===== config.mk =====
export PLATFORM = ihp-sg13g2
export DESIGN_NAME = display_scheduler_flat
export DESIGN_NICKNAME = d
export VERILOG_FILES = /design/src/rtl/display_scheduler_if.sv /design/src/rtl/display_scheduler.sv /design/src/flat_wrapper.sv
export SDC_FILE = /design/constraint.sdc
export NUM_CORES = 1
export LEC_CHECK = 0
export BUFFER_PORTS_ARGS = -buffer_cell sg13g2_buf_2
export CAP_MARGIN = 20
export CORE_MARGIN = 25
export CORE_UTILIZATION = 45
export DETAILED_ROUTE_END_ITERATION = 8
export GPL_TIMING_DRIVEN = 0
export PLACE_DENSITY = 0.81
export SYNTH_ARGS = -nofsm -noshare
export SYNTH_HDL_FRONTEND = slang
export SYNTH_SLANG_ARGS = --single-unit

===== constraint.sdc =====
create_clock -name hz100 -period 1.5 [get_ports hz100]
set_input_delay 0.075 -clock hz100 [delete_from_list [all_inputs] [get_ports hz100]]
set_output_delay 0.075 -clock hz100 [all_outputs]
set_load 0.1 [all_outputs]

===== src/rtl/display_scheduler_if.sv =====
// Bus between the world-clock face logic and the display scheduler.
// The master is the clock/decoder side; the slave is the scheduler itself.
interface display_scheduler_if;
  logic       refresh;
  logic [6:0] sec;
  logic [6:0] min;
  logic [6:0] hr;
  logic [6:0] zone;
  logic [3:0] blink_mask;
  logic       blink_phase;
  logic [6:0] dec_value;
  logic [7:0] dec_left;
  logic [7:0] dec_right;
  logic [63:0] seg;
  logic       busy;
  logic       frame_done;

  modport master (
    output refresh, sec, min, hr, zone, blink_mask, blink_phase, dec_left, dec_right,
    input  dec_value, seg, busy, frame_done
  );

  modport slave (
    input  refresh, sec, min, hr, zone, blink_mask, blink_phase, dec_left, dec_right,
    output dec_value, seg, busy, frame_done
  );
endinterface


===== src/rtl/display_scheduler.sv =====
// Time-shares one two-digit seven-segment decoder across the four clock fields
// and assembles the results, with overlays, into a 64-bit segment bank.
module display_scheduler #(
  parameter logic [3:0] LZ_BLANK_MASK = 4'b0100,
  parameter logic [3:0] DP_MASK       = 4'b0000
) (
  input logic                hz100,
  input logic                reset_n,
  display_scheduler_if.slave bus
);

  typedef enum logic [1:0] {IDLE, ISSUE, CAPTURE, DONE} state_t;

  state_t      state_reg, state_next;
  logic [1:0]  slot_reg, slot_next;
  logic        pending_reg, pending_next;
  logic        busy_reg, busy_next;
  logic        frame_done_reg, frame_done_next;
  logic [6:0]  dec_value_reg, dec_value_next;
  logic [6:0]  snap_reg [4];
  logic [15:0] seg_slot_reg [4];
  logic [6:0]  field [4];
  logic        snap_load;
  logic        seg_we;
  logic [6:0]  cur_value;
  logic [7:0]  pair_left, pair_right;
  logic [63:0] seg_flat;

  assign field[0] = bus.sec;
  assign field[1] = bus.min;
  assign field[2] = bus.hr;
  assign field[3] = bus.zone;

  always_ff @(posedge hz100) begin
    if (!reset_n) begin
      state_reg      <= IDLE;
      slot_reg       <= 2'd0;
      pending_reg    <= 1'b0;
      busy_reg       <= 1'b0;
      frame_done_reg <= 1'b0;
      dec_value_reg  <= 7'd0;
    end else begin
      state_reg      <= state_next;
      slot_reg       <= slot_next;
      pending_reg    <= pending_next;
      busy_reg       <= busy_next;
      frame_done_reg <= frame_done_next;
      dec_value_reg  <= dec_value_next;
    end
  end

  always_comb begin
    state_next      = state_reg;
    slot_next       = slot_reg;
    pending_next    = pending_reg;
    busy_next       = busy_reg;
    frame_done_next = 1'b0;
    dec_value_next  = dec_value_reg;
    snap_load       = 1'b0;
    seg_we          = 1'b0;
    case (state_reg)
      IDLE: begin
        if (bus.refresh || pending_reg) begin
          snap_load    = 1'b1;
          pending_next = 1'b0;
          slot_next    = 2'd0;
          busy_next    = 1'b1;
          state_next   = ISSUE;
        end
      end
      ISSUE: begin
        pending_next   = pending_reg | bus.refresh;
        dec_value_next = snap_reg[slot_reg];
        state_next     = CAPTURE;
      end
      CAPTURE: begin
        pending_next = pending_reg | bus.refresh;
        seg_we       = 1'b1;
        if (slot_reg == 2'd3) begin
          frame_done_next = 1'b1;
          state_next      = DONE;
        end else begin
          slot_next  = slot_reg + 2'd1;
          state_next = ISSUE;
        end
      end
      DONE: begin
        // A request seen here still queues the next frame behind one IDLE cycle.
        pending_next = pending_reg | bus.refresh;
        busy_next    = 1'b0;
        slot_next    = 2'd0;
        state_next   = IDLE;
      end
      default: state_next = IDLE;
    endcase
  end

  // Overlay priority: blink wins outright (no DP), then dashes, then digits.
  always_comb begin
    cur_value  = snap_reg[slot_reg];
    pair_left  = bus.dec_left;
    pair_right = bus.dec_right;
    if (bus.blink_mask[slot_reg] && bus.blink_phase) begin
      pair_left  = 8'h00;
      pair_right = 8'h00;
    end else begin
      if (cur_value > 7'd99) begin
        pair_left  = 8'h40;
        pair_right = 8'h40;
      end else if (LZ_BLANK_MASK[slot_reg] && (cur_value < 7'd10)) begin
        pair_left = 8'h00;
      end
      if (DP_MASK[slot_reg]) begin
        pair_right[7] = 1'b1;
      end
    end
  end

  for (genvar gi = 0; gi < 4; gi++) begin : g_slot
    always_ff @(posedge hz100) begin
      if (!reset_n) begin
        snap_reg[gi] <= 7'd0;
      end else if (snap_load) begin
        snap_reg[gi] <= field[gi];
      end
    end

    always_ff @(posedge hz100) begin
      if (!reset_n) begin
        seg_slot_reg[gi] <= 16'h0000;
      end else if (seg_we && (slot_reg == 2'(gi))) begin
        seg_slot_reg[gi] <= {pair_left, pair_right};
      end
    end
  end

  always_comb begin
    seg_flat = 64'd0;
    for (int i = 0; i < 4; i++) begin
      seg_flat[16*i +: 16] = seg_slot_reg[i];
    end
  end

  assign bus.seg        = seg_flat;
  assign bus.dec_value  = dec_value_reg;
  assign bus.busy       = busy_reg;
  assign bus.frame_done = frame_done_reg;

endmodule

===== src/flat_wrapper.sv =====
// flat-port wrapper written by rule: the top's interface ports become plain ports
module display_scheduler_flat 
#(
  parameter logic [3:0] LZ_BLANK_MASK = 4'b0100,
  parameter logic [3:0] DP_MASK       = 4'b0000
)
  (hz100, reset_n, bus_refresh, bus_sec, bus_min, bus_hr, bus_zone, bus_blink_mask, bus_blink_phase, bus_dec_left, bus_dec_right, bus_dec_value, bus_seg, bus_busy, bus_frame_done);
  display_scheduler_if bus_i ();
  input logic hz100;
  input logic reset_n;
  input wire logic [$bits(bus_i.refresh)-1:0] bus_refresh;
  input wire logic [$bits(bus_i.sec)-1:0] bus_sec;
  input wire logic [$bits(bus_i.min)-1:0] bus_min;
  input wire logic [$bits(bus_i.hr)-1:0] bus_hr;
  input wire logic [$bits(bus_i.zone)-1:0] bus_zone;
  input wire logic [$bits(bus_i.blink_mask)-1:0] bus_blink_mask;
  input wire logic [$bits(bus_i.blink_phase)-1:0] bus_blink_phase;
  input wire logic [$bits(bus_i.dec_left)-1:0] bus_dec_left;
  input wire logic [$bits(bus_i.dec_right)-1:0] bus_dec_right;
  output wire logic [$bits(bus_i.dec_value)-1:0] bus_dec_value;
  output wire logic [$bits(bus_i.seg)-1:0] bus_seg;
  output wire logic [$bits(bus_i.busy)-1:0] bus_busy;
  output wire logic [$bits(bus_i.frame_done)-1:0] bus_frame_done;
  assign bus_i.refresh = bus_refresh;
  assign bus_i.sec = bus_sec;
  assign bus_i.min = bus_min;
  assign bus_i.hr = bus_hr;
  assign bus_i.zone = bus_zone;
  assign bus_i.blink_mask = bus_blink_mask;
  assign bus_i.blink_phase = bus_blink_phase;
  assign bus_i.dec_left = bus_dec_left;
  assign bus_i.dec_right = bus_dec_right;
  assign bus_dec_value = bus_i.dec_value;
  assign bus_seg = bus_i.seg;
  assign bus_busy = bus_i.busy;
  assign bus_frame_done = bus_i.frame_done;
  display_scheduler #(.LZ_BLANK_MASK(LZ_BLANK_MASK), .DP_MASK(DP_MASK)) u_core (.hz100(hz100), .reset_n(reset_n), .bus(bus_i));
endmodule

======== After elaboration in Yosys (flattened, before gate mapping) ========
Memory sizes are Yosys's and may differ from the RTL's. A register that Yosys moved wholly into a read port is not among the register bits.
Cells that the tools add are included.
word-level totals
  flip-flop bits (word level) ............. 14
  latch bits .............................. 0
  memory bits (writable) .................. 92
  ROM bits ................................ 0
  input port bits ......................... 52
  memories kept ........................... 2
cells by class
  add/subtract/negate cells ............... 1
  multipliers ............................. 0
  div/mod/pow operators ................... 0
  magnitude comparators ................... 3
  eq/ne operators ......................... 8
  shift operators ......................... 0
  mux-type cells .......................... 52
  bitwise logic cells ..................... 9
  reduce and logical (&&, ||, !) cells .... 15
memories
  name                 depth  width  read ports  clocked after Yosys merged registers in  write ports  RTL line                 text
  u_core.seg_slot_reg  4      16     4           0                                        4            display_scheduler.sv:21  logic [15:0] seg_slot_reg [4];
  u_core.snap_reg      4      7      1           1                                        4            display_scheduler.sv:20  logic [6:0] snap_reg [4];
operators by type and width
  operator               number
  $mux W16               4
  $mux W8                5
  $mux W7                4
  $mux W1                26
  $mux W2                6
  $or A1 B1 Y1           9
  $eq A2 B2 Y1 const B   4
  $pmux W2 S4            1
  $gt A7 B7 Y1 const B   1
  $lt A7 B4 Y1 const B   1
  $bmux W1 S2            3
  $logic_and A1 B1 Y1    6
  $pmux W2 S3            1
  $eq A2 B1 Y1 const B   2
  $logic_not A2 Y1       2
  $pmux W1 S2            2
  $reduce_and A2 Y1      2
  $lt A2 B3 Y1 const B   1
  $reduce_and A3 Y1      1
  $reduce_bool A3 Y1     1
  $reduce_or A3 Y1       1
  $add A2 B1 Y2 const B  1
  $ne A2 B1 Y1 const B   1
  $ne A2 B2 Y1 const B   1
  other kinds (2)        2

======== Longest topological paths before layout ========
Gate-level depths: netlist of run 1.
  depth in word-level cells ............... 7
  depth in mapped cells ................... 8

======== Least setup slack after synthesis of run 1 ========
Ideal clock, no wire load.
  path kind ............................... flip-flop to flip-flop
  start ................................... register with a tool-made name
  end ..................................... memory u_core.seg_slot_reg[3][10]
  arrival time ............................ 1182 ps
  path slack .............................. 201 ps
  cell stages (with the launch flop) ...... 9
  cells stage by stage .................... dfrbpq_1 > buf_16 > mux4_1 > or3_1 > buf_4 > a221oi_1 > buf_2 > buf_8 > a21o_1
RTL lines
  what       RTL line
  to (decl)  display_scheduler.sv:21

==> results of run 1 <==
==> final timing paths <==
| kind | start | to | slack (ns) | depth (start not counted) |
|---|---|---|---|---|
| worst max register to register | flip-flop | u_core.seg_slot_reg[2][15] | 0.04 | 9 |
| worst max-delay path | flip-flop | u_core.seg_slot_reg[2][15] | 0.04 | 9 |
| worst min register to register | u_core.seg_slot_reg[3][6] | u_core.seg_slot_reg[3][6] | 0.29 | 2 |
| worst min-delay path | bus_zone[0] | u_core.snap_reg[3][0] | 0.02 | 3 |
==> metal layers <==
layer | GRT usage (%) | part of all wire (%) | up-vias
Metal3 | 11.93 | 42 | 145
Metal4 | 0.03648 | 3.5 | 0
Metal1 | - | - | 2275
Metal5 | 0 | 0 | -
Metal2 | 21.82 | 55 | 2075
==> cell families after synthesis <==
logic type | count (synthesis)
compound gates | 117
buf+inv | 93
flops | 108
mux | 22
other cells | 1
simple gates | 125
==> layout make-up <==
| cell class | count | area (sq um) |
|---|---|---|
| repair buffers | 212 | 2275 |
| fillers | 930 | 6846 |
| inverters | 48 | 261.3 |
| plain buffers | 44 | 442.7 |
| flip-flops and latches | 108 | 5293 |
| clock inverters | 4 | 21.77 |
| tie cells | 108 | 783.8 |
| clock buffers | 17 | 749.3 |
| multi-input cells | 264 | 3132 |
==> power by group through the flow <==
stage               Sequential, mW  Combinational, mW  Clock (mW)
floorplan                     4.13              0.242           0
global placement              4.07              0.431           0
detailed placement            4.07              0.465           0
CTS                           4.04              0.551        2.45
global route                  4.04              0.653        2.53
finish                        4.04              0.607        2.40
==> placed cells by master, fill, tap and decap left out, types with 15 or more instances in the layout <==
cell | Yosys | final
sg13g2_a21oi_1 | 17 | 16
sg13g2_dfrbpq_1 | 108 | 107
sg13g2_a21o_1 | 43 | 43
sg13g2_and2_1 | 31 | 31
sg13g2_inv_1 | 48 | 52
sg13g2_a22oi_1 | 30 | 30
sg13g2_and3_1 | 30 | 30
sg13g2_nor2_1 | 17 | 17
sg13g2_buf_1 | 27 | 51
sg13g2_a221oi_1 | 19 | 19
sg13g2_nand2_1 | 15 | 15
sg13g2_tiehi | 1 | 108
sg13g2_buf_16 | 1 | 19
sg13g2_dlygate4sd3_1 | 0 | 42
sg13g2_buf_2 | 12 | 153
==> through the flow <==
step,TNS [ns],cell area [sq um],instances,hold WS [ns]
final,0,12960,805,0.02489
after global routing,-0.1023,12960,805,0.02369
after CTS,0,12800,800,0.004272
after detailed placement,-4.594,11230,726,0.2549
after global placement,0,11010,695,0.2516
after floorplan,0,9903,573,0.1858
==> worst reg2reg max path, stage delays in order, from the launching register on <==
cell and delay (ns):
sg13g2_dfrbpq_2 0.20, sg13g2_buf_16 0.08, sg13g2_mux4_1 0.24, sg13g2_or3_1 0.17, sg13g2_buf_8 0.09, sg13g2_buf_8 0.08, sg13g2_buf_16 0.07, sg13g2_a221oi_1 0.14
sg13g2_buf_2 0.15, sg13g2_a21o_1 0.13
==> timing repair <==
action | CTS | global route
pin swaps | 9 | 12
hold endpoints to repair | 42 | 0
gates cloned | 0 | 0
hold buffers | 42 | 0
resized for setup | 8 | 19
setup endpoints to repair | 45 | 56
setup buffers | 11 | 6
==> report_table.html, run 1 <==
<table>
<tr><th>Metric</th><th>Value</th></tr>
<tr><th colspan="2">Power</th></tr>
<tr><td>Post-route total power</td><td>between 7 and 8 mW</td></tr>
<tr><td>Leakage dissipation</td><td>530.6 nW</td></tr>
<tr><td>Fraction of power consumed by the clock network</td><td>around a third</td></tr>
<tr><td>Pwr Density</td><td>543.8 nW/um^2</td></tr>
<tr><td>Sequential cell fraction of total power</td><td>57.3%</td></tr>
<tr><td>Cell Int Power</td><td>5.885 mW</td></tr>
<tr><td>Sw Pwr</td><td>1.161 mW</td></tr>
<tr><td>Power share of the combinational group</td><td>around 8.6%</td></tr>
<tr><td>Switching portion of total power</td><td>16.48%</td></tr>
<tr><td>Peak ir drop on the vdd network</td><td>about 8000 uV</td></tr>
<tr><th colspan="2">STA</th></tr>
<tr><td>Ratio of final minimum period to clock period</td><td>roughly 97%</td></tr>
<tr><td>Final min period</td><td>about 1.5 ns</td></tr>
<tr><td>Peak clock frequency supported by timing</td><td>about 700 MHz</td></tr>
<tr><td>Setup repair after global routing missed its margin</td><td>true</td></tr>
<tr><td>Count of pins over their slew limit</td><td>0</td></tr>
<tr><td>Max-fanout violation count</td><td>1</td></tr>
<tr><td>Final worst clock skew</td><td>between 0.015 and 0.02 ns</td></tr>
<tr><td>Number of failing hold endpoints at the final stage</td><td>0</td></tr>
<tr><td>Total setup violations reported at the end of the flow</td><td>0</td></tr>
<tr><td>Least-Margin Pin Slew</td><td>about 0.28 ns</td></tr>
<tr><td>Final critical-path setup slack</td><td>0.04279 ns</td></tr>
<tr><td>Rel. slew slack</td><td>about nine tenths</td></tr>
<tr><th colspan="2">Yosys</th></tr>
<tr><td>Xor and xnor area share after synthesis</td><td>0%</td></tr>
<tr><td>Most used flip-flop cell after synthesis</td><td>sg13g2_dfrbpq_1</td></tr>
<tr><td>Post-synthesis share of cell area spent on and, or, nand and nor gates</td><td>about an eighth</td></tr>
<tr><td>Mux contribution to synthesized area</td><td>under 10%</td></tr>
<tr><td>Area fraction in compound gates after synthesis</td><td>roughly 15%</td></tr>
<tr><td>Main area contributors after synthesis</td><td>sg13g2_dfrbpq_1 58%, sg13g2_a21o_1 6.0%, sg13g2_and3_1 4.2%, sg13g2_a22oi_1 3.6%, sg13g2_mux4_1 3.3%</td></tr>
<tr><td>Post-synthesis instance total</td><td>between 400 and 500</td></tr>
<tr><td>Sequential area share after synthesis</td><td>between 50% and 60%</td></tr>
<tr><td>Combined area of all synthesized cells</td><td>slightly above 9000 sq um</td></tr>
<tr><td>Cell type contributing the most total cell area after synthesis</td><td>sg13g2_dfrbpq_1</td></tr>
<tr><td>Largest family of logic cells by synthesized area</td><td>compound AO/OA/AOI/OAI gates</td></tr>
<tr><td>Count leader, synth</td><td>sg13g2_dfrbpq_1</td></tr>
<tr><td>Warnings, synthesis</td><td>1</td></tr>
<tr><td>Syn Area/Cell</td><td>approximately 20 sq um</td></tr>
<tr><td>Area share of the largest cell type after synthesis</td><td>around 58%</td></tr>
<tr><td>Flop and latch count out of synthesis</td><td>around 110</td></tr>
<tr><td>Cell types with the highest counts after synthesis</td><td>108 x sg13g2_dfrbpq_1, 48 x sg13g2_inv_1, 43 x sg13g2_a21o_1, 31 x sg13g2_and2_1</td></tr>
<tr><td>Distinct cell type count after synthesis</td><td>27</td></tr>
<tr><th colspan="2">Detailed routing</th></tr>
<tr><td>Routed wire length on Metal3</td><td>roughly 9500 microns</td></tr>
<tr><td>Routed vias/inst</td><td>around 5.6</td></tr>
<tr><td>Routed wire length on Metal4</td><td>~800 microns</td></tr>
<tr><td>Overall via count from detail_route</td><td>approximately 4.5k</td></tr>
<tr><td>Antenna viol nets, final</td><td>0</td></tr>
<tr><td>First-pass iteration count of the detailed router</td><td>4</td></tr>
<tr><td>Detailed-route wire length per cell</td><td>between 20 and 30 microns</td></tr>
<tr><td>Total routed wire length on the Metal2 layer</td><td>between 10000 and 15000 microns</td></tr>
<tr><td>Iter 0 DRT Violations</td><td>278</td></tr>
<tr><td>Final Routed Wirelength</td><td>22790 microns</td></tr>
<tr><td>Drt drc</td><td>0</td></tr>
<tr><th colspan="2">CTS</th></tr>
<tr><td>Clock transition at the registers of the reported paths</td><td>0.03 ns</td></tr>
<tr><td>Root buffer cell</td><td>sg13g2_buf_8</td></tr>
<tr><td>Number of CTS-inserted buffers</td><td>17</td></tr>
<tr><td>Latest clock arrival within the worst-skew pair</td><td>approximately 0.30 ns</td></tr>
<tr><td>Number of sinks handled by clock tree synthesis</td><td>roughly 110</td></tr>
<tr><td>Clock tree from TritonCTS</td><td>built</td></tr>
<tr><td>Largest buffer count on any clock path</td><td>2</td></tr>
<tr><td>Count of H-tree levels built during CTS</td><td>4</td></tr>
<tr><th colspan="2">Floorplan</th></tr>
<tr><td>Area of the core</td><td>just under 20000 sq um</td></tr>
<tr><td>Tap cells</td><td>0</td></tr>
<tr><td>Initial core utilization</td><td>between 40% and 50%</td></tr>
<tr><td>Width of the die</td><td>192.4 microns</td></tr>
<tr><td>FP Rows</td><td>37</td></tr>
<tr><td>I/O pin count</td><td>approximately 130</td></tr>
<tr><td>Die Span Y</td><td>192.4 microns</td></tr>
<tr><td>Die Footprint</td><td>around 37000 sq um</td></tr>
<tr><th colspan="2">Critical path</th></tr>
<tr><td>Critical path startpoint category</td><td>flip-flop</td></tr>
<tr><td>Worst setup path category</td><td>flip-flop to flip-flop</td></tr>
<tr><td>Biggest cell delay along the critical path</td><td>approximately 0.23 ns</td></tr>
<tr><td>Kind of cell adding the most delay to the critical path</td><td>buffers and inverters</td></tr>
<tr><td>Cell with the biggest individual delay on the critical path</td><td>sg13g2_mux4_1</td></tr>
<tr><td>Arrival time at the worst endpoint</td><td>between 1.5 and 2 ns</td></tr>
<tr><td>Critical path capture point type</td><td>flip-flop</td></tr>
<tr><td>Critical path, cell by cell</td><td>buf_16, mux4_1, or3_1, buf_8, buf_8, buf_16, a221oi_1, buf_2, a21o_1</td></tr>
<tr><td>Data required time at the worst endpoint</td><td>roughly 1.7 ns</td></tr>
<tr><td>Total buffers and inverters traversed by the critical path</td><td>5</td></tr>
<tr><td>Largest driver fanout on the critical path</td><td>8</td></tr>
<tr><th colspan="2">Flow run</th></tr>
<tr><td>Max-capacitance violation count</td><td>0</td></tr>
<tr><th colspan="2">Place</th></tr>
<tr><td>Input/output buffers</td><td>~120</td></tr>
<tr><td>Routability congestion estimate</td><td>approximately 0.54</td></tr>
<tr><td>HPWL Detailed</td><td>approximately 17000 microns</td></tr>
<tr><td>Worst slack after detailed placement</td><td>-0.1472 ns</td></tr>
<tr><th colspan="2">Run status</th></tr>
<tr><td>Status</td><td>finished, violations left</td></tr>
<tr><td>Failing checks</td><td>max-fanout violations</td></tr>
<tr><th colspan="2">Global route</th></tr>
<tr><td>Via count of the first global-routing pass</td><td>4544</td></tr>
<tr><td>Pin count of the biggest net entering global routing</td><td>17</td></tr>
<tr><td>Antenna violations before repair</td><td>0</td></tr>
<tr><td>Combined global-route utilization of all metal layers</td><td>approximately 8.2%</td></tr>
<tr><td>First-pass GRT wire length</td><td>33490 microns</td></tr>
<tr><td>Total congestion overflow after global routing</td><td>0</td></tr>
<tr><th colspan="2">Cells and area</th></tr>
<tr><td>Largest register FFs</td><td>64</td></tr>
<tr><td>Ratio of cells with drive above 1 in the final layout</td><td>a little under a quarter</td></tr>
<tr><td>Nets</td><td>between 800 and 900</td></tr>
<tr><td>Number of diodes</td><td>0</td></tr>
<tr><td>Area Overhead vs Synth</td><td>41.99%</td></tr>
<tr><td>Utilization after layout</td><td>about two thirds</td></tr>
<tr><th colspan="2">Hold path</th></tr>
<tr><td>Class of the tightest hold or removal check</td><td>primary input to flip-flop</td></tr>
</table>
Note: power is estimated with default switching activity, not from simulation.
==> inputs of run 2 (changes only) <==
Settings changed: CORE_UTILIZATION 45 to 54, PLACE_DENSITY 0.81 to 0.92.
==> run 2 against run 1 <==
The flow still finishes with violations (max-fanout violations); clock skew shrank 0.011 ns; critical path depth is the same; flip-flop and latch count is the same; non-clock buffer count grew 2; register-to-register slack lost 0.04 ns; hold slack gained 0.068 ns; largest cell class unchanged.
==> report_table.html, run 2 (synthesis results as in run 1) <==
<table>
<tr><th>Metric</th><th>Value</th></tr>
<tr><th colspan="2">Global route</th></tr>
<tr><td>Antenna violations before repair</td><td>0 (unchanged)</td></tr>
<tr><td>Via count of the first global-routing pass</td><td>4488 (was 4544)</td></tr>
<tr><td>Combined global-route utilization of all metal layers</td><td>9.287% (was 8.167%)</td></tr>
<tr><td>Pin count of the biggest net entering global routing</td><td>17 (unchanged)</td></tr>
<tr><td>Total congestion overflow after global routing</td><td>0 (unchanged)</td></tr>
<tr><td>First-pass GRT wire length</td><td>33990 microns (was 33490 microns)</td></tr>
<tr><th colspan="2">Critical path</th></tr>
<tr><td>Biggest cell delay along the critical path</td><td>0.24 ns (was 0.23 ns)</td></tr>
<tr><td>Cell repeated most along the worst path</td><td>sg13g2_buf_8</td></tr>
<tr><td>Arrival time at the worst endpoint</td><td>1.71 ns (was 1.64 ns)</td></tr>
<tr><td>Critical path, cell by cell</td><td>buf_16, mux4_1, or3_1, buf_4, buf_8, buf_8, a221oi_1, buf_2, a21o_1 (was buf_16, mux4_1, or3_1, buf_8, buf_8, buf_16, a221oi_1, buf_2, a21o_1)</td></tr>
<tr><td>Worst setup path category</td><td>flip-flop to flip-flop (unchanged)</td></tr>
<tr><td>R2r setup slk</td><td>0.001 ns (was 0.04 ns)</td></tr>
<tr><td>Kind of cell adding the most delay to the critical path</td><td>buffers and inverters (unchanged)</td></tr>
<tr><td>Worst R2R Path Depth</td><td>9 (unchanged)</td></tr>
<tr><td>Endpoint of the most critical register-to-register path</td><td>u_core.seg_slot_reg[2][9] (was u_core.seg_slot_reg[2][15])</td></tr>
<tr><td>Critical path startpoint category</td><td>flip-flop (unchanged)</td></tr>
<tr><td>Cell with the biggest individual delay on the critical path</td><td>sg13g2_mux4_1 (unchanged)</td></tr>
<tr><td>Data required time at the worst endpoint</td><td>1.71 ns (was 1.68 ns)</td></tr>
<tr><td>Critical path capture point type</td><td>flip-flop (unchanged)</td></tr>
<tr><td>Largest driver fanout on the critical path</td><td>8 (unchanged)</td></tr>
<tr><td>Total buffers and inverters traversed by the critical path</td><td>5 (unchanged)</td></tr>
<tr><th colspan="2">CTS</th></tr>
<tr><td>Latest clock arrival within the worst-skew pair</td><td>0.34 ns (was 0.30 ns)</td></tr>
<tr><td>Clock tree from TritonCTS</td><td>built (unchanged)</td></tr>
<tr><td>Count of H-tree levels built during CTS</td><td>4 (unchanged)</td></tr>
<tr><td>Largest buffer count on any clock path</td><td>2 (unchanged)</td></tr>
<tr><td>Number of CTS-inserted buffers</td><td>17 (unchanged)</td></tr>
<tr><td>Clock transition at the registers of the reported paths</td><td>0.04 ns (was 0.03 ns)</td></tr>
<tr><td>Number of sinks handled by clock tree synthesis</td><td>108 (unchanged)</td></tr>
<tr><td>Root buffer cell</td><td>sg13g2_buf_4 (was sg13g2_buf_8)</td></tr>
<tr><th colspan="2">Detailed routing</th></tr>
<tr><td>Highest metal layer used by the detailed router</td><td>Metal5 (was Metal4)</td></tr>
<tr><td>Overall via count from detail_route</td><td>4609 (was 4495)</td></tr>
<tr><td>Detailed-route wire length per cell</td><td>28.45 microns (was 28.31 microns)</td></tr>
<tr><td>First-pass iteration count of the detailed router</td><td>5 (was 4)</td></tr>
<tr><td>Drt drc</td><td>0 (unchanged)</td></tr>
<tr><td>Total routed wire length on the Metal2 layer</td><td>12470 microns (was 12530 microns)</td></tr>
<tr><td>Routed wire length on Metal4</td><td>1482 microns (was 798 microns)</td></tr>
<tr><td>Routed wire length on Metal3</td><td>8979 microns (was 9464 microns)</td></tr>
<tr><td>Routed vias/inst</td><td>5.711 (was 5.584)</td></tr>
<tr><td>Final Routed Wirelength</td><td>22960 microns (was 22790 microns)</td></tr>
<tr><td>Iter 0 DRT Violations</td><td>408 (was 278)</td></tr>
<tr><td>Antenna viol nets, final</td><td>0 (unchanged)</td></tr>
<tr><th colspan="2">Cells and area</th></tr>
<tr><td>Area Overhead vs Synth</td><td>37.93% (was 41.99%)</td></tr>
<tr><td>Sequential standard cell area</td><td>5293 sq um (unchanged)</td></tr>
<tr><td>Post-route cell area</td><td>12590 sq um (was 12960 sq um)</td></tr>
<tr><td>Largest register FFs</td><td>64 (unchanged)</td></tr>
<tr><td>Leading cell type in the layout, fill and taps excluded</td><td>sg13g2_buf_2 (unchanged)</td></tr>
<tr><td>Most frequent cells in the layout</td><td>151 x sg13g2_buf_2, 108 x sg13g2_tiehi, 107 x sg13g2_dfrbpq_1 (was 153 x sg13g2_buf_2, 108 x sg13g2_tiehi, 107 x sg13g2_dfrbpq_1)</td></tr>
<tr><td>Ratio of cells with drive above 1 in the final layout</td><td>22.55% (was 22.61%)</td></tr>
<tr><td>Filler Cells Inserted</td><td>635 (was 930)</td></tr>
<tr><td>Area taken by multi-input logic gates</td><td>3135 sq um (was 3132 sq um)</td></tr>
<tr><td>Number of diodes</td><td>0 (unchanged)</td></tr>
<tr><td>Nets</td><td>857 (was 855)</td></tr>
<tr><th colspan="2">STA</th></tr>
<tr><td>Total setup violations reported at the end of the flow</td><td>0 (unchanged)</td></tr>
<tr><td>Least-Margin Pin Slew</td><td>0.2734 ns (was 0.2751 ns)</td></tr>
<tr><td>Final critical-path setup slack</td><td>0.001305 ns (was 0.04279 ns)</td></tr>
<tr><td>Final min period</td><td>1.499 ns (was 1.457 ns)</td></tr>
<tr><td>Ratio of final minimum period to clock period</td><td>99.91% (was 97.15%)</td></tr>
<tr><td>Peak clock frequency supported by timing</td><td>667.2 MHz (was 686.2 MHz)</td></tr>
<tr><td>Final worst clock skew</td><td>0.005246 ns (was 0.01653 ns)</td></tr>
<tr><td>Number of failing hold endpoints at the final stage</td><td>0 (unchanged)</td></tr>
<tr><td>Setup TNS</td><td>0 ns (unchanged)</td></tr>
<tr><td>Rel. slew slack</td><td>89.10% (was 89.03%)</td></tr>
<tr><td>Max-fanout violation count</td><td>1 (unchanged)</td></tr>
<tr><td>Count of pins over their slew limit</td><td>0 (unchanged)</td></tr>
<tr><td>Setup repair after global routing missed its margin</td><td>true (unchanged)</td></tr>
<tr><th colspan="2">Place</th></tr>
<tr><td>Input/output buffers</td><td>122 (unchanged)</td></tr>
<tr><td>Area after detailed placement</td><td>11230 sq um (unchanged)</td></tr>
<tr><td>Routability congestion estimate</td><td>0.5466 (was 0.5360)</td></tr>
<tr><td>Worst slack after detailed placement</td><td>-0.1360 ns (was -0.1472 ns)</td></tr>
<tr><td>HPWL Detailed</td><td>16950 microns (was 17020 microns)</td></tr>
<tr><th colspan="2">Floorplan</th></tr>
<tr><td>FP Rows</td><td>34 (was 37)</td></tr>
<tr><td>Area of the core</td><td>16590 sq um (was 19800 sq um)</td></tr>
<tr><td>Tap cells</td><td>0 (unchanged)</td></tr>
<tr><td>Initial core utilization</td><td>55.00% (was 46.08%)</td></tr>
<tr><td>Die Footprint</td><td>32400 sq um (was 37020 sq um)</td></tr>
<tr><td>I/O pin count</td><td>125 (unchanged)</td></tr>
<tr><td>Die Span Y</td><td>180.0 microns (was 192.4 microns)</td></tr>
<tr><td>Width of the die</td><td>180.0 microns (was 192.4 microns)</td></tr>
<tr><th colspan="2">Flow run</th></tr>
<tr><td>Max-capacitance violation count</td><td>0 (unchanged)</td></tr>
<tr><th colspan="2">Hold path</th></tr>
<tr><td>Hold Crit Endpoint</td><td>u_core.seg_slot_reg[1][5] (was u_core.snap_reg[3][0])</td></tr>
<tr><td>Depth of the worst hold-timing path</td><td>4 (was 3)</td></tr>
<tr><td>Class of the tightest hold or removal check</td><td>primary input to flip-flop (unchanged)</td></tr>
<tr><td>Startpoint of the lowest-slack hold path</td><td>reset_n (was bus_zone[0])</td></tr>
<tr><th colspan="2">Power</th></tr>
<tr><td>Leakage dissipation</td><td>355.9 nW (was 530.6 nW)</td></tr>
<tr><td>Peak ir drop on the vdd network</td><td>11690 uV (was 7786 uV)</td></tr>
<tr><td>Pwr Density</td><td>486.0 nW/um^2 (was 543.8 nW/um^2)</td></tr>
<tr><td>Post-route total power</td><td>6.118 mW (was 7.047 mW)</td></tr>
<tr><th colspan="2">Run status</th></tr>
<tr><td>Status</td><td>finished, violations left (unchanged)</td></tr>
<tr><td>Failing checks</td><td>max-fanout violations (unchanged)</td></tr>
</table>
## run 2: changes by cell type in the layout (fill, tap and decap cells not counted), sizes merged
cell,before,now
dlygate4sd3,42,45
buf,231,230
## run 2: worst reg2reg max path: stages (launching register included)
cell             delay [ns]
sg13g2_dfrbpq_2        0.20
sg13g2_buf_16          0.09
sg13g2_mux4_1          0.24
sg13g2_or3_1           0.16
sg13g2_buf_4           0.09
sg13g2_buf_8           0.08
sg13g2_buf_8           0.08
sg13g2_a221oi_1        0.15
sg13g2_buf_2           0.17
sg13g2_a21o_1          0.14
## run 2: layout make-up
| type | instances | share of cell area (%) |
|---|---|---|
| repair buffers | 214 | 18.02 |
| multi-input cells | 264 | 24.91 |
| clock buffers | 17 | 3.113 |
| flip-flops and latches | 108 | 42.04 |
| inverters | 48 | 2.076 |
| clock inverters | 4 | 0.1730 |
| tie cells | 108 | 6.227 |
| plain buffers | 44 | 3.445 |
## run 2: through the flow
| stage | utilization [%] | hold WS (ns) | std cells |
|---|---|---|---|
| floorplan | - | 0.1858 | 573 |
| global placement | 66.35 | 0.2505 | 695 |
| detailed placement | 67.70 | 0.2534 | 726 |
| CTS | 75.20 | 0.07940 | 801 |
| global route | 75.86 | 0.06586 | 807 |
| finish | 75.86 | 0.09304 | 807 |
## run 2: timing repair
action | in CTS | in global routing
setup buffers | 9 | 7
cloned | 0 | 0
resized for setup | 9 | 15
pin swaps | 7 | 13
hold buffers | 45 | 0
setup endpoints to repair | 61 | 67
endpoints found under the hold margin | 45 | 0
## run 2: worst max path at each step
stage | from | endpoint | slack (ns) | depth (start not counted)
floorplan | flip-flop | u_core.seg_slot_reg[3][10] | 0.20 | 8
global placement | flip-flop | u_core.seg_slot_reg[1][2] | 0.07 | 7
detailed placement | flip-flop | u_core.seg_slot_reg[1][3] | -0.14 | 8
CTS | flip-flop | u_core.seg_slot_reg[2][9] | 0.002 | 9
global route | flip-flop | u_core.seg_slot_reg[2][9] | -0.07 | 9
finish | flip-flop | u_core.seg_slot_reg[2][9] | 0.001 | 9
## run 2: report_power, final
group | total (mW) | switching [mW] | internal, mW
Combinational | 0.594 | 0.333 | 0.261
Clock | 1.50 | 0.682 | 0.813
Sequential | 4.03 | 0.0306 | 4.00
Total | 6.12 | 1.05 | 5.07
## run 2: per-layer routing
layer   vias up  GRT usage (%)
Metal1     2285              -
Metal2     2107          25.26
Metal3      211          12.86
Metal4        6         0.5150
Metal5        -              0
==> inputs of run 3 (changes only) <==
Settings changed: ABC_AREA from default to 1, CORE_UTILIZATION 54 to 45, PLACE_DENSITY 0.92 to 0.81, TNS_END_PERCENT from default to 30.
==> run 3 against run 2 <==
The flow still finishes with violations (max-fanout violations); critical path depth is 3 higher; clock-buffer cell count stayed put; clock skew is 0.0069 ns higher; utilization is 9.8 points lower; hold slack worse by 0.052 ns; maximum frequency is 4.7% higher; routed wire length is 5.6% lower; synthesized area is 4.3% lower; sequential share of layout area is 0.40 points higher; cell area is 0.95% lower; power is 17% higher; critical path type unchanged.
==> report_table.html, run 3 <==
<table>
<tr><th>Metric</th><th>Value</th></tr>
<tr><th colspan="2">Run status</th></tr>
<tr><td>Status</td><td>finished, violations left (unchanged)</td></tr>
<tr><td>Failing checks</td><td>max-fanout violations (unchanged)</td></tr>
<tr><th colspan="2">CTS</th></tr>
<tr><td>Clock transition at the registers of the reported paths</td><td>0.03 ns (was 0.04 ns)</td></tr>
<tr><td>Number of sinks handled by clock tree synthesis</td><td>108 (unchanged)</td></tr>
<tr><td>Clock tree from TritonCTS</td><td>built (unchanged)</td></tr>
<tr><td>Largest buffer count on any clock path</td><td>2 (unchanged)</td></tr>
<tr><td>Root buffer cell</td><td>sg13g2_buf_8 (was sg13g2_buf_4)</td></tr>
<tr><td>Count of H-tree levels built during CTS</td><td>4 (unchanged)</td></tr>
<tr><td>Latest clock arrival within the worst-skew pair</td><td>0.30 ns (was 0.34 ns)</td></tr>
<tr><td>Number of CTS-inserted buffers</td><td>17 (unchanged)</td></tr>
<tr><th colspan="2">Place</th></tr>
<tr><td>HPWL Detailed</td><td>16710 microns (was 16950 microns)</td></tr>
<tr><td>Routability congestion estimate</td><td>0.5696 (was 0.5466)</td></tr>
<tr><td>Input/output buffers</td><td>124 (was 122)</td></tr>
<tr><td>Worst slack after detailed placement</td><td>-0.4583 ns (was -0.1360 ns)</td></tr>
<tr><th colspan="2">Cells and area</th></tr>
<tr><td>Ratio of cells with drive above 1 in the final layout</td><td>24.53% (was 22.55%)</td></tr>
<tr><td>Most frequent cells in the layout</td><td>175 x sg13g2_nand2_1, 143 x sg13g2_buf_2, 108 x sg13g2_tiehi (was 151 x sg13g2_buf_2, 108 x sg13g2_tiehi, 107 x sg13g2_dfrbpq_1)</td></tr>
<tr><td>Area Overhead vs Synth</td><td>42.75% (was 37.93%)</td></tr>
<tr><td>Largest register FFs</td><td>64 (unchanged)</td></tr>
<tr><td>Nets</td><td>910 (was 857)</td></tr>
<tr><td>Number of diodes</td><td>0 (unchanged)</td></tr>
<tr><td>Leading cell type in the layout, fill and taps excluded</td><td>sg13g2_nand2_1 (was sg13g2_buf_2)</td></tr>
<tr><th colspan="2">Yosys</th></tr>
<tr><td>Flop and latch count out of synthesis</td><td>108 (unchanged)</td></tr>
<tr><td>Cell type contributing the most total cell area after synthesis</td><td>sg13g2_dfrbpq_1 (unchanged)</td></tr>
<tr><td>Cell types with the highest counts after synthesis</td><td>178 x sg13g2_nand2_1, 108 x sg13g2_dfrbpq_1, 63 x sg13g2_o21ai_1, 54 x sg13g2_nand3_1, 43 x sg13g2_inv_1 (was 108 x sg13g2_dfrbpq_1, 48 x sg13g2_inv_1, 43 x sg13g2_a21o_1, 31 x sg13g2_and2_1)</td></tr>
<tr><td>Sequential area share after synthesis</td><td>60.57% (was 57.98%)</td></tr>
<tr><td>Post-synthesis instance total</td><td>526 (was 466)</td></tr>
<tr><td>Area share of the largest cell type after synthesis</td><td>60.57% (was 57.98%)</td></tr>
<tr><td>Most used flip-flop cell after synthesis</td><td>sg13g2_dfrbpq_1 (unchanged)</td></tr>
<tr><td>Largest family of logic cells by synthesized area</td><td>simple AND/OR/NAND/NOR gates (was compound AO/OA/AOI/OAI gates)</td></tr>
<tr><td>Xor and xnor area share after synthesis</td><td>0% (unchanged)</td></tr>
<tr><td>Warnings, synthesis</td><td>1 (unchanged)</td></tr>
<tr><td>Combined area of all synthesized cells</td><td>8735 sq um (was 9126 sq um)</td></tr>
<tr><td>Main area contributors after synthesis</td><td>sg13g2_dfrbpq_1 61%, sg13g2_nand2_1 15%, sg13g2_o21ai_1 6.5%, sg13g2_nand3_1 5.6%, sg13g2_inv_1 2.7% (was sg13g2_dfrbpq_1 58%, sg13g2_a21o_1 6.0%, sg13g2_and3_1 4.2%, sg13g2_a22oi_1 3.6%, sg13g2_mux4_1 3.3%)</td></tr>
<tr><td>Syn Area/Cell</td><td>16.61 sq um (was 19.58 sq um)</td></tr>
<tr><td>Post-synthesis share of cell area spent on and, or, nand and nor gates</td><td>23.97% (was 13.06%)</td></tr>
<tr><td>Distinct cell type count after synthesis</td><td>22 (was 27)</td></tr>
<tr><td>Count leader, synth</td><td>sg13g2_nand2_1 (was sg13g2_dfrbpq_1)</td></tr>
<tr><td>Mux contribution to synthesized area</td><td>0% (was 6.124%)</td></tr>
<tr><td>Area fraction in compound gates after synthesis</td><td>8.848% (was 15.06%)</td></tr>
<tr><th colspan="2">STA</th></tr>
<tr><td>Final critical-path setup slack</td><td>0.06862 ns (was 0.001305 ns)</td></tr>
<tr><td>Max-fanout violation count</td><td>1 (unchanged)</td></tr>
<tr><td>Ratio of final minimum period to clock period</td><td>95.43% (was 99.91%)</td></tr>
<tr><td>Count of pins over their slew limit</td><td>0 (unchanged)</td></tr>
<tr><td>Final min period</td><td>1.431 ns (was 1.499 ns)</td></tr>
<tr><td>Hold Slack</td><td>0.04141 ns (was 0.09304 ns)</td></tr>
<tr><td>Number of failing hold endpoints at the final stage</td><td>0 (unchanged)</td></tr>
<tr><td>Least-Margin Pin Slew</td><td>0.2308 ns (was 0.2734 ns)</td></tr>
<tr><td>Setup repair after global routing missed its margin</td><td>true (unchanged)</td></tr>
<tr><td>Setup TNS</td><td>0 ns (unchanged)</td></tr>
<tr><td>Final worst clock skew</td><td>0.01215 ns (was 0.005246 ns)</td></tr>
<tr><td>Peak clock frequency supported by timing</td><td>698.6 MHz (was 667.2 MHz)</td></tr>
<tr><td>Total setup violations reported at the end of the flow</td><td>0 (unchanged)</td></tr>
<tr><td>Rel. slew slack</td><td>90.79% (was 89.10%)</td></tr>
<tr><th colspan="2">Detailed routing</th></tr>
<tr><td>Routed vias/inst</td><td>5.237 (was 5.711)</td></tr>
<tr><td>Antenna viol nets, final</td><td>0 (unchanged)</td></tr>
<tr><td>First-pass iteration count of the detailed router</td><td>4 (was 5)</td></tr>
<tr><td>Overall via count from detail_route</td><td>4504 (was 4609)</td></tr>
<tr><td>Iter 0 DRT Violations</td><td>333 (was 408)</td></tr>
<tr><td>Detailed-route wire length per cell</td><td>25.19 microns (was 28.45 microns)</td></tr>
<tr><td>Final Routed Wirelength</td><td>21660 microns (was 22960 microns)</td></tr>
<tr><td>Drt drc</td><td>0 (unchanged)</td></tr>
<tr><th colspan="2">Power</th></tr>
<tr><td>Pwr Density</td><td>574.3 nW/um^2 (was 486.0 nW/um^2)</td></tr>
<tr><td>Post-route total power</td><td>7.161 mW (was 6.118 mW)</td></tr>
<tr><td>Peak ir drop on the vdd network</td><td>8373 uV (was 11690 uV)</td></tr>
<tr><td>Leakage dissipation</td><td>492.1 nW (was 355.9 nW)</td></tr>
<tr><th colspan="2">Floorplan</th></tr>
<tr><td>Die Footprint</td><td>35840 sq um (was 32400 sq um)</td></tr>
<tr><td>FP Rows</td><td>36 (was 34)</td></tr>
<tr><td>Tap cells</td><td>0 (unchanged)</td></tr>
<tr><td>Initial core utilization</td><td>46.27% (was 55.00%)</td></tr>
<tr><td>Area of the core</td><td>18880 sq um (was 16590 sq um)</td></tr>
<tr><td>I/O pin count</td><td>125 (unchanged)</td></tr>
<tr><td>Width of the die</td><td>189.3 microns (was 180.0 microns)</td></tr>
<tr><td>Die Span Y</td><td>189.3 microns (was 180.0 microns)</td></tr>
<tr><th colspan="2">Critical path</th></tr>
<tr><td>Critical path, cell by cell</td><td>inv_8, buf_16, buf_16, nand2_2, nand3_1, nand2_2, nand3_1, nand2_2, buf_1, and2_2, nand3_1, nand2_1 (was buf_16, mux4_1, or3_1, buf_4, buf_8, buf_8, a221oi_1, buf_2, a21o_1)</td></tr>
<tr><td>Biggest cell delay along the critical path</td><td>0.23 ns (was 0.24 ns)</td></tr>
<tr><td>Data required time at the worst endpoint</td><td>1.68 ns (was 1.71 ns)</td></tr>
<tr><td>Cell with the biggest individual delay on the critical path</td><td>sg13g2_dfrbpq_2 (was sg13g2_mux4_1)</td></tr>
<tr><td>Largest driver fanout on the critical path</td><td>7 (was 8)</td></tr>
<tr><td>Critical path startpoint category</td><td>flip-flop (unchanged)</td></tr>
<tr><td>Kind of cell adding the most delay to the critical path</td><td>simple AND/OR/NAND/NOR gates (was buffers and inverters)</td></tr>
<tr><td>Total buffers and inverters traversed by the critical path</td><td>4 (was 5)</td></tr>
<tr><td>Critical path capture point type</td><td>flip-flop (unchanged)</td></tr>
<tr><td>Arrival time at the worst endpoint</td><td>1.61 ns (was 1.71 ns)</td></tr>
<tr><td>Worst setup path category</td><td>flip-flop to flip-flop (unchanged)</td></tr>
<tr><th colspan="2">Hold path</th></tr>
<tr><td>Class of the tightest hold or removal check</td><td>primary input to flip-flop (unchanged)</td></tr>
<tr><th colspan="2">Global route</th></tr>
<tr><td>Total congestion overflow after global routing</td><td>0 (unchanged)</td></tr>
<tr><td>Antenna violations before repair</td><td>0 (unchanged)</td></tr>
<tr><td>Combined global-route utilization of all metal layers</td><td>8.119% (was 9.287%)</td></tr>
<tr><td>First-pass GRT wire length</td><td>32710 microns (was 33990 microns)</td></tr>
<tr><td>Via count of the first global-routing pass</td><td>4539 (was 4488)</td></tr>
<tr><td>Pin count of the biggest net entering global routing</td><td>17 (unchanged)</td></tr>
<tr><th colspan="2">Flow run</th></tr>
<tr><td>Max-capacitance violation count</td><td>0 (unchanged)</td></tr>
</table>
## run 3: changes by cell type after synthesis, moves of 27 or more
cell	delta
sg13g2_o21ai_1	+55
sg13g2_a21o_1	-43
sg13g2_nand3_1	+45
sg13g2_a22oi_1	-27
sg13g2_nand2_1	+163
sg13g2_and3_1	-30
## run 3: final timing paths
kind                                 to                       from  cells past startpoint  slack [ns]
max          u_core.seg_slot_reg[2][10]                  flip-flop                     12        0.07
min           u_core.seg_slot_reg[2][3]           bus_dec_right[3]                      4        0.04
max reg2reg  u_core.seg_slot_reg[2][10]                  flip-flop                     12        0.07
min reg2reg   u_core.seg_slot_reg[1][7]  u_core.seg_slot_reg[1][7]                      2        0.29
## run 3: metrics by stage
stage / area (sq um) / instances / util, %
3_5_place_dp: 10810 / 781 / 57.27
5_1_grt: 12470 / 860 / 66.05
6_report: 12470 / 860 / 66.05
2_1_floorplan: 9511 / 633 / -
4_1_cts: 12260 / 849 / 64.96
3_3_place_gp: 10640 / 757 / 56.34
## run 3: what timing repair did
item                                    4_1_cts  5_1_grt
gates resized for setup                      13       26
hold buffers                                 28        0
endpoints found under the setup margin       62       67
setup buffers                                19       11
pin swaps                                     9       13
hold endpoints to repair                     28        0
## run 3: routing by layer
layer	routed length [microns]	part of all wire, %	track usage, %
Metal2	12240	56	22.09
Metal3	8297	38	11.09
Metal4	1127	5.2	0.6167
Metal5	0	0	0
## run 3: cells by family (layout without fill, tap and decap cells)
logic type	after synthesis	in the layout
and+or+nand+nor	265	265
DFF	108	108
AOI/OAI and AO/OA	84	84
buffers and inverters	68	295
other	1	108
## run 3: tightest hold or removal path, cell delays in order
cell and delay [ns]:
sg13g2_buf_2 0.06, sg13g2_nand3_1 0.05, sg13g2_buf_1 0.07, sg13g2_o21ai_1 0.05
## run 3: cell type report
cell class | count | area [sq um]
Buffer | 20 | 281.2
Clock buffer | 17 | 749.3
Clock inverter | 4 | 21.77
Fill cell | 908 | 6408
Inverter | 48 | 290.3
Multi-Input combinational cell | 349 | 2899
Sequential cell | 108 | 5293
Tie cell | 108 | 783.8
Timing Repair Buffer | 206 | 2150
## run 3: power breakdown
group / switching (mW) / total, mW / internal (mW)
Combinational: 0.409 / 0.645 / 0.236
Sequential: 0.0414 / 4.09 / 4.05
Clock: 0.823 / 2.43 / 1.60
Total: 1.27 / 7.16 / 5.89
